`config.mk`:
```
export PLATFORM = asap7
export DESIGN_NAME = pipeline_controller
export DESIGN_NICKNAME = d
export VERILOG_FILES = /design/src/rtl/cpu_types_pkg.sv /design/src/rtl/pipeline_controller_hazard_detect.sv /design/src/rtl/pipeline_controller.sv
export SDC_FILE = /design/constraint.sdc
export NUM_CORES = 1
export LEC_CHECK = 0
export BUFFER_PORTS_ARGS = -buffer_cell BUFx2_ASAP7_75t_R
export CORE_MARGIN = 1
export CORE_UTILIZATION = 25
export CORNER = WC
export DETAILED_ROUTE_END_ITERATION = 16
export PLACE_DENSITY = 0.54
export SYNTH_ARGS = -nofsm -noshare
export SYNTH_HDL_FRONTEND = slang
export SYNTH_HIERARCHICAL = 1
export SYNTH_MINIMUM_KEEP_SIZE = 0
export SYNTH_SLANG_ARGS = --single-unit
```
`constraint.sdc`:
```
# times in ps, capacitances in fF
create_clock -name CLK -period 1241 [get_ports CLK]
set_input_delay 62.05 -clock CLK [delete_from_list [all_inputs] [get_ports CLK]]
set_output_delay 62.05 -clock CLK [all_outputs]
set_load 1 [all_outputs]
```
`src/rtl/cpu_types_pkg.sv`:
```
// Shared CPU types: pipeline-controller state encoding and register-index width.
package cpu_types_pkg;

  localparam int REG_IDX_W = 5;

  typedef enum logic [1:0] {
    RUN    = 2'd0,
    DDONE  = 2'd1,
    HALTED = 2'd2
  } pctrl_state_t;

endpackage

```
`src/rtl/pipeline_controller_hazard_detect.sv`:
```
// Load-use hazard compare between the load in ID/EX and the sources read in IF/ID.
module hazard_detect
  import cpu_types_pkg::*;
(
  input  logic                 ex_memread_i,
  input  logic [REG_IDX_W-1:0] ex_rd_i,
  input  logic [REG_IDX_W-1:0] id_rs_i,
  input  logic [REG_IDX_W-1:0] id_rt_i,
  input  logic                 id_uses_rt_i,
  output logic                 load_use_o
);

  // Register $0 is hardwired to zero, so a load targeting it never creates a dependency.
  assign load_use_o = ex_memread_i && (ex_rd_i != '0) &&
                      ((ex_rd_i == id_rs_i) || (id_uses_rt_i && (ex_rd_i == id_rt_i)));

endmodule

```
`src/rtl/pipeline_controller.sv`:
```
// Pipeline stall/flush controller: gates latch enables on memory readiness, hazards, redirects and halt.
module pipeline_controller
  import cpu_types_pkg::*;
#(
  parameter int STALL_CNT_W = 32
) (
  input  logic                   CLK,
  input  logic                   nRST,
  input  logic                   ihit,
  input  logic                   dhit,
  input  logic                   mem_ren,
  input  logic                   mem_wen,
  input  logic                   mem_halt,
  input  logic                   pc_redirect,
  input  logic                   ex_memread,
  input  logic [REG_IDX_W-1:0]   ex_rd,
  input  logic [REG_IDX_W-1:0]   id_rs,
  input  logic [REG_IDX_W-1:0]   id_rt,
  input  logic                   id_uses_rt,
  output logic                   pc_en,
  output logic                   ifid_en,
  output logic                   idex_en,
  output logic                   exmem_en,
  output logic                   memwb_en,
  output logic                   ifid_flush,
  output logic                   idex_flush,
  output logic                   exmem_flush,
  output logic                   memwb_flush,
  output logic                   dmemREN,
  output logic                   dmemWEN,
  output logic                   dload_capture,
  output logic                   halt,
  output logic [STALL_CNT_W-1:0] stall_count
);

  pctrl_state_t           state_q, state_d;
  logic                   halt_q, halt_d;
  logic [STALL_CNT_W-1:0] stall_q, stall_d;
  logic                   load_use, mem_access, dmem_ok, advance, stall_bump;

  hazard_detect u_hazard (
    .ex_memread_i (ex_memread),
    .ex_rd_i      (ex_rd),
    .id_rs_i      (id_rs),
    .id_rt_i      (id_rt),
    .id_uses_rt_i (id_uses_rt),
    .load_use_o   (load_use)
  );

  assign mem_access = mem_ren | mem_wen;
  assign dmem_ok    = !mem_access | dhit | (state_q == DDONE);
  assign advance    = ihit & dmem_ok & (state_q != HALTED);

  always_comb begin
    pc_en         = 1'b0;
    ifid_en       = 1'b0;
    idex_en       = 1'b0;
    exmem_en      = 1'b0;
    memwb_en      = 1'b0;
    ifid_flush    = 1'b0;
    idex_flush    = 1'b0;
    exmem_flush   = 1'b0;
    memwb_flush   = 1'b0;
    dmemREN       = mem_ren & (state_q == RUN);
    dmemWEN       = mem_wen & (state_q == RUN);
    dload_capture = dhit & mem_ren & (state_q == RUN);
    state_d       = state_q;
    halt_d        = halt_q;
    stall_bump    = 1'b0;

    // Priority on an advancing cycle: halt, then redirect, then load-use bubble.
    if (state_q != HALTED) begin
      if (!advance) begin
        memwb_flush = 1'b1;
        stall_bump  = 1'b1;
        if ((state_q == RUN) && mem_access && dhit && !ihit) begin
          state_d = DDONE;
        end
      end else if (mem_halt) begin
        ifid_flush  = 1'b1;
        idex_flush  = 1'b1;
        exmem_flush = 1'b1;
        memwb_en    = 1'b1;
        state_d     = HALTED;
        halt_d      = 1'b1;
      end else if (pc_redirect) begin
        pc_en       = 1'b1;
        ifid_flush  = 1'b1;
        idex_flush  = 1'b1;
        exmem_flush = 1'b1;
        memwb_en    = 1'b1;
        state_d     = RUN;
      end else if (load_use) begin
        idex_flush = 1'b1;
        exmem_en   = 1'b1;
        memwb_en   = 1'b1;
        stall_bump = 1'b1;
        state_d    = RUN;
      end else begin
        pc_en    = 1'b1;
        ifid_en  = 1'b1;
        idex_en  = 1'b1;
        exmem_en = 1'b1;
        memwb_en = 1'b1;
        state_d  = RUN;
      end
    end

    // While reset is held every latch loads a bubble and no memory request leaves.
    if (nRST) begin
      pc_en         = 1'b0;
      ifid_en       = 1'b0;
      idex_en       = 1'b0;
      exmem_en      = 1'b0;
      memwb_en      = 1'b0;
      ifid_flush    = 1'b1;
      idex_flush    = 1'b1;
      exmem_flush   = 1'b1;
      memwb_flush   = 1'b1;
      dmemREN       = 1'b0;
      dmemWEN       = 1'b0;
      dload_capture = 1'b0;
    end
  end

  assign stall_d = (stall_bump && (stall_q != '1)) ? stall_q + STALL_CNT_W'(1) : stall_q;

  always_ff @(posedge CLK) begin
    if (nRST) begin
      state_q <= RUN;
      halt_q  <= 1'b0;
      stall_q <= '0;
    end else begin
      state_q <= state_d;
      halt_q  <= halt_d;
      stall_q <= stall_d;
    end
  end

  assign halt        = halt_q;
  assign stall_count = stall_q;

endmodule

```
* After elaboration in Yosys (flattened, before gate mapping)
Index checks and enable logic that the tools add are counted.
Cells by class: muxes and demuxes 43, add/sub/neg operators 1, reduce and logical (&&, ||, !) cells 15, bitwise operators 9, equality and inequality tests 5
Operators by type and width (number):
- $mux 1 | 40
- $add 32x1->32 const B | 1
- $ne 32x32->1 const B | 1
- $eq 5x5->1 | 2
- $logic_and 1x1->1 | 7
- $and 1x1->1 | 6
- $mux 2 | 3
- $reduce_bool 5->1 | 1
- $or 1x1->1 | 3
- $reduce_and 3->1 | 1
- $eq 2x1->1 const B | 1
- $logic_not 1->1 | 2
- $logic_not 2->1 | 1
- $ne 2x2->1 const B | 1
- $reduce_and 2->1 | 1
- $reduce_bool 2->1 | 1
- $logic_or 1x1->1 | 1
Storage, ports and cells: word-level logic and storage cells 76, register bits after elaboration 35, input port bits 25, output and inout bits 45

* Longest topological paths before layout
Gate-level depths: netlist of run 1.
depth in word-level cells 10, depth in mapped cells 11, gate-level depth less buffers 8

* Cells and area by module
The synthesis of run 1 kept the hierarchy.
By module, submodules not included:
- pipeline_controller | cells an instance 269, instances 1, seq. area each 10.206 um^2, area an instance 34.030 um^2
- hazard_detect | cells an instance 16, instances 1, seq. area each 0.000 um^2, area an instance 2.362 um^2

* Worst setup path before layout of run 1
No wires, ideal clock.
path type register to register, from register stall_q[1], in the netlist stall_count[1], to register stall_q[4], in the netlist stall_count[4], setup time 26.9 ps, data arrival time 488.9 ps, slack 725.2 ps, clock period less this slack 515.8 ps, stages on the path, launching flop included 9, required time 1214.1 ps, path buffers 3, cell sequence DFFHQNx1 OR5x1 OR3x1 BUFx3 OR3x2 BUFx6f NAND2x2 OA211x2 BUFx6f
Between the ends: cells in the longest elaborated chain, start to end 2, elaborated cells between the ends (all ways) 3, those cells by class add/sub: 1; eq/ne: 1; reduce/logical: 1
RTL lines:
- start, declared | RTL line pipeline_controller.sv:38 | logic [STALL_CNT_W-1:0] stall_q, stall_d;
- start signal, assigned | RTL line pipeline_controller.sv:136 | stall_q <= stall_d;
- parallel branches: the longest is 2 deep, another holds $add 32x1->32
Parallel ways; which one is timed is not known. A chain may end at the register's enable or synchronous reset.

* Worst setup path after layout of run 1
from register stall_q[1], in the netlist stall_count[1], to register stall_q[10], in the netlist stall_count[10]
Same word-level chain as after synthesis.

==> impl_results.md, run 1 <==
- Final min period: 652 ps
- Top cells by area, synth: DFFHQNx1 (28%), AO31x2 (6.4%), OR4x1 (5.6%), INVx1 (5.4%), OA31x2 (4.8%)
- Die area: 198 sq um
- Overall Power: 0.0560 mW
- Setup Skew: 5.64 ps
- Ratio of cells with drive above 1 in the final layout: 0.427
- Routed M2 length: 341 microns
- Port bufs: 69
- Max Slew Vio Count: 0
- Number of global-route vias before repair: 2720
- Final instance area: 42.5 sq um
- CTS root buf: BUFx4
- Final Core Density: 0.299
- Synthesized flop and latch total: 35
- Crit. End Element: register
- 1st-iter DRT viols: 53
- Commonest non-fill, non-tap cell in the layout: BUFx2
- WP data arrival: 715 ps
- Nets: 359
- IO Pins: 70
- Hold Crit Class: in2reg
- Routed Antenna Nets: 0
- Asr flop ratio synth: 0
- Setup_tns: 0 ps
- Pin count of the biggest net entering global routing: 27
- WS Path Type: reg2reg
- Via Count: 2746
- Post-DP HPWL: 618 microns
- WL final: 836 microns
- N_diodes: 0
- Synth top area share: 0.280
- # setup viols final: 0
- Height of the die: 14.1 microns
- Area growth, synth to finish: 16.9%
- Fin cells: 423
- Worst slew margin: 0.171
- Core ar.: 142 sq um
- Vias per std cell: 6.49
- Clk pin slew, worst setup/hold paths: 35 ps
- TritonRoute pass-1 iters: 4
- Peak supply drop: 0.345 mV
- Routability Congestion: 0.555
- Skew-Pair Late Insertion Delay: 81 ps
- CP Max Fanout: 19
- Distinct cells, synth: 32
- Startpoint Class: register
- Tcrit/Tclk final: 0.525
- Worst EP required: 1305 ps
- WL M3: 393 microns
- Top FF cell, synth: DFFHQNx1
- Pre-CTS setup slack: 590 ps
- Hold_ws: 22.3 ps
- Synth Warn #: 33
- Clock buffer depth: 2
- Max-cap viol count: 0
- Least-Margin Pin Slew: 265 ps
- Post-synthesis sequential area ratio: 0.280
- Gr ovfl total: 0
- First-pass GRT wire length: 1.34 mm
- Placed Cells: 415
- Mapped Area: 36.4 sq um
- Core Rows: 44
- Status: finished, final reports clean
- H-tree depth: 2
- Syn_area_per_cell: 0.128 sq um
- Unrepaired setup endpoints after global routing: false
- Starting Density: 0.256
- Setup bufs post-CTS: 0
- DR WL M4: 74 microns
- Most frequent cells in the layout: BUFx2 (73), INVx1 (45), DFFHQNx1 (35), OR4x1 (20), NOR2x1 (14)
- CTS Buf Count: 5
- Setup ws final: 589 ps
- Fmax: 1.53 GHz
- Routed WL per cell: 1.98 microns
- Final Hold Viols: 0
- Cts repair resizes: 0
- Gate Count Post-Synth: 285
- Power density over cell area: 1320 nW/um^2
- Pleak: 504 nW
- GRT Total Usage: 0.0524
- Dpl cell area: 41.6 sq um
- Syn nets: 310
- Remaining DRCs: 0
- CTS Hold Bufs: 0
- CTS tree: built
- Die X-Extent: 14.1 microns
- Yosys top cell by area: DFFHQNx1
- CTS sink count: 35
## kinds of logic after synthesis
family / count (synthesis) / synth area share
flip-flops: 35 / 0.280
XOR/XNOR: 10 / 0.0457
AO/OA/AOI/OAI: 63 / 0.265
AND/OR/NAND/NOR: 101 / 0.282
buffers and inverters: 76 / 0.127
## final timing paths
path,startpoint,to,slack (ps),cells past startpoint
hold / removal,ihit,state_q[0]$_SDFFE_PP0P_,22,4
setup / recovery,stall_count[1]$_SDFFE_PP0P_,stall_count[10]$_SDFFE_PP0P_,589,5
setup reg to reg,stall_count[1]$_SDFFE_PP0P_,stall_count[10]$_SDFFE_PP0P_,589,5
hold reg to reg,stall_count[31]$_SDFFE_PP0P_,stall_count[31]$_SDFFE_PP0P_,87,1
## report_power, final
part	switching [mW]	total [mW]	internal [mW]	leakage, nW
Clock	0.00934	0.0191	0.00973	15.4
Combinational	0.00500	0.00964	0.00424	400
Sequential	0.000472	0.0272	0.0267	88.7
Total	0.0148	0.0560	0.0406	504
## cell type report
class / instances / area, sq um
tap: 88 / 2.57
clock buffer: 7 / 0.831
multi-input combinational: 174 / 21.6
fill: 675 / 99.9
timing repair buffer: 73 / 5.32
clock inverter: 1 / 0.0729
inverter: 45 / 1.97
sequential: 35 / 10.2
## worst max-delay path: stages (launching register included)
cell and delay, ps:
DFFHQNx1 109, OR5x1 103, OR3x1 135, NOR3x1 160, OA31x2 91, OA21x2 33
## cells in the mapped netlist (7+ instances only)
master	count
OA211x2	11
BUFx2	21
AO21x1	9
OR3x1	12
NOR3x1	8
AND5x1	7
OA31x2	8
DFFHQNx1	35
INVx1	45
AND3x1	9
OR2x2	9
AO31x2	10
NOR2x1	14
OA21x2	7
AND2x2	7
OR4x1	20
## metal layers
metal,GRT usage,vias up,part of all wire
M5,0.0141,0,0.031
M7,0,-,0
M6,0,0,0
M3,0.102,141,0.47
M4,0.0253,34,0.089
M1,-,1100,-
M2,0.115,1471,0.41
## flip-flops by register name (all words and copies together) (netlist names)
name	flops
stall_count	32
state_q	2
halt	1
No activity file was read; power rests on OpenSTA's default activity.
==> run 2, diff against run 1 <==
--- a/config.mk
+++ b/config.mk
@@ -10,7 +10,7 @@
 export CORE_UTILIZATION = 25
 export CORNER = WC
 export DETAILED_ROUTE_END_ITERATION = 16
-export PLACE_DENSITY = 0.54
+export PLACE_DENSITY = 0.56
 export SYNTH_ARGS = -nofsm -noshare
 export SYNTH_HDL_FRONTEND = slang
 export SYNTH_HIERARCHICAL = 1
==> constraint.sdc (replaced) <==
# times in ps, capacitances in fF
create_clock -name CLK -period 560 [get_ports CLK]
set_input_delay 28 -clock CLK [delete_from_list [all_inputs] [get_ports CLK]]
set_output_delay 28 -clock CLK [all_outputs]
set_load 1 [all_outputs]
==> impl_results.md, run 2 (synthesis gave the netlist of run 1 again) <==
- Status: finished, final reports clean
- Setup Skew: 5.29 ps (-0.349 ps)
- Vias per std cell: 6.33 (-2.6%)
- Most frequent cells in the layout: BUFx2 (94), INVx1 (45), DFFHQNx1 (35), OR4x1 (20), NOR2x1 (14)
- Area growth, synth to finish: 21.5%
- Final instance area: 44.2 sq um (+3.9%)
- Nets: 382 (+6.4%)
- Setup ws final: 48.3 ps (-541 ps)
- Unrepaired setup endpoints after global routing: false
- Routability Congestion: 0.561 (+1.2%)
- Placed Cells: 436 (+5.1%)
- Clk pin slew, worst setup/hold paths: 33 ps (-2 ps)
- Dpl cell area: 43.2 sq um (+3.9%)
- Pre-CTS setup slack: 49.3 ps (-541 ps)
- WL final: 869 microns (+3.9%)
- Via Count: 2821 (+2.7%)
- Crit. End Element: register
- Final min period: 512 ps (-140 ps)
- Worst slew margin: 0.469 (+0.298)
- Fin cells: 446 (+5.4%)
- Post-DP HPWL: 663 microns (+7.4%)
- Switching Power: 0.0319 mW (+120%)
- Gr ovfl total: 0 (unchanged)
- 1st-iter DRT viols: 25 (-53%)
- Tcrit/Tclk final: 0.914 (+0.388)
- TritonRoute pass-1 iters: 2 (-2)
- First-pass GRT wire length: 1.40 mm (+4.7%)
- Worst EP required: 619 ps (-685 ps)
- Pleak: 540 nW (+7.1%)
- Skew-Pair Late Insertion Delay: 80 ps (about the same)
- Max-cap viol count: 0 (unchanged)
- Internal: 0.0882 mW (+120%)
- N_diodes: 0 (unchanged)
- Reg power frac: 0.498 (+0.011)
- CTS root buf: BUFx4
- Sw Ratio: 0.264 (-0.000375)
- Routed WL per cell: 1.95 microns (-1.4%)
- Hold_ws: 17.2 ps (-5.05 ps)
- WL M3: 406 microns (+3.3%)
- Number of global-route vias before repair: 2876 (+5.7%)
- Routed M2 length: 367 microns (+7.6%)
- Die area: 198 sq um (unchanged)
- CTS Buf Count: 5 (unchanged)
- Fmax: 1.95 GHz (+27%)
- Clock buffer depth: 2 (unchanged)
- Height of the die: 14.1 microns (unchanged)
- Ratio of cells with drive above 1 in the final layout: 0.464 (+0.0368)
- Starting Density: 0.256 (unchanged)
- Remaining DRCs: 0 (unchanged)
- Setup_tns: 0 ps (unchanged)
- Peak supply drop: 0.605 mV (+75%)
- Routed Antenna Nets: 0 (unchanged)
- Commonest non-fill, non-tap cell in the layout: BUFx2
- Max reg flops: 32 (unchanged)
- Hold Crit Class: in2reg
- Die X-Extent: 14.1 microns (unchanged)
- CTS tree: built
- Clock group share of total power: 0.321 (-0.020)
- Pin count of the biggest net entering global routing: 26 (-3.7%)
- CP Max Fanout: 23 (+4)
- Final Hold Viols: 0 (unchanged)
- Core ar.: 142 sq um (unchanged)
- Port bufs: 69 (unchanged)
- Setup bufs post-CTS: 0 (unchanged)
- Overall Power: 0.121 mW (+120%)
- DR WL M4: 76 microns (+2.7%)
- CTS sink count: 35 (unchanged)
- WS Path Type: reg2reg
- Max Slew Vio Count: 0 (unchanged)
- IO Pins: 70 (unchanged)
- Comb pwr share: 0.181 (+0.009)
- GRT Total Usage: 0.0554 (+0.00302)
- Startpoint Class: register
- H-tree depth: 2 (unchanged)
- Power density over cell area: 2730 nW/um^2 (+110%)
- WP data arrival: 571 ps (-145 ps)
- # setup viols final: 0 (unchanged)
- Least-Margin Pin Slew: 170 ps (-95.3 ps)
- Final Core Density: 0.310 (+0.0117)
- Core Rows: 44 (unchanged)
==> run 2: cell types whose count changed in the layout (fill, tap and decap cells not counted), sizes merged <==
cell  delta
BUF     +24
INV      -1
==> run 2: path summary, 6_finish.rpt <==
check | from | endpoint | slack (ps) | depth (start not counted)
max | stall_count[28]$_SDFFE_PP0P_ | stall_count[2]$_SDFFE_PP0P_ | 48 | 5
min reg2reg | stall_count[31]$_SDFFE_PP0P_ | stall_count[31]$_SDFFE_PP0P_ | 90 | 1
min | mem_halt | state_q[1]$_SDFFE_PP0P_ | 17 | 3
max reg2reg | stall_count[28]$_SDFFE_PP0P_ | stall_count[2]$_SDFFE_PP0P_ | 48 | 5
==> run 2: repair_timing <==
action                                 CTS  global route
hold buffers                             2             0
gates resized for setup                  0             0
endpoints found under the hold margin    1             0
setup endpoints to repair                0             0
==> run 2: power by group through the flow <==
stage | clock network [mW] | logic, mW | registers, mW
after floorplan | 0 | 0.0154 | 0.0623
after global placement | 0 | 0.0218 | 0.0623
after detailed placement | 0 | 0.0219 | 0.0624
after CTS | 0.0392 | 0.0222 | 0.0601
after global routing | 0.0411 | 0.0231 | 0.0601
final | 0.0387 | 0.0218 | 0.0601
==> run 2: area by class of cell <==
class,instances,area [sq um]
multi-input cells,174,21.6
well taps,88,2.57
flip-flops and latches,35,10.2
inverters,45,1.97
clock buffers,8,0.816
fillers,719,98.2
repair buffers,96,7.07
==> run 2: metal layers <==
metal	vias up	GRT usage	share of wire
M1	1146	-	-
M2	1511	0.124	0.42
M3	133	0.107	0.47
M4	31	0.0271	0.087
M5	0	0.0116	0.022
M6	0	0	0
M7	-	0	0
==> run 2: worst max-delay path, cell delays in order, from the launching register on <==
cell	delay, ps
DFFHQNx1	97
OR4x1	71
OR5x1	88
OR3x2	119
NAND2x2	61
OA211x2	54
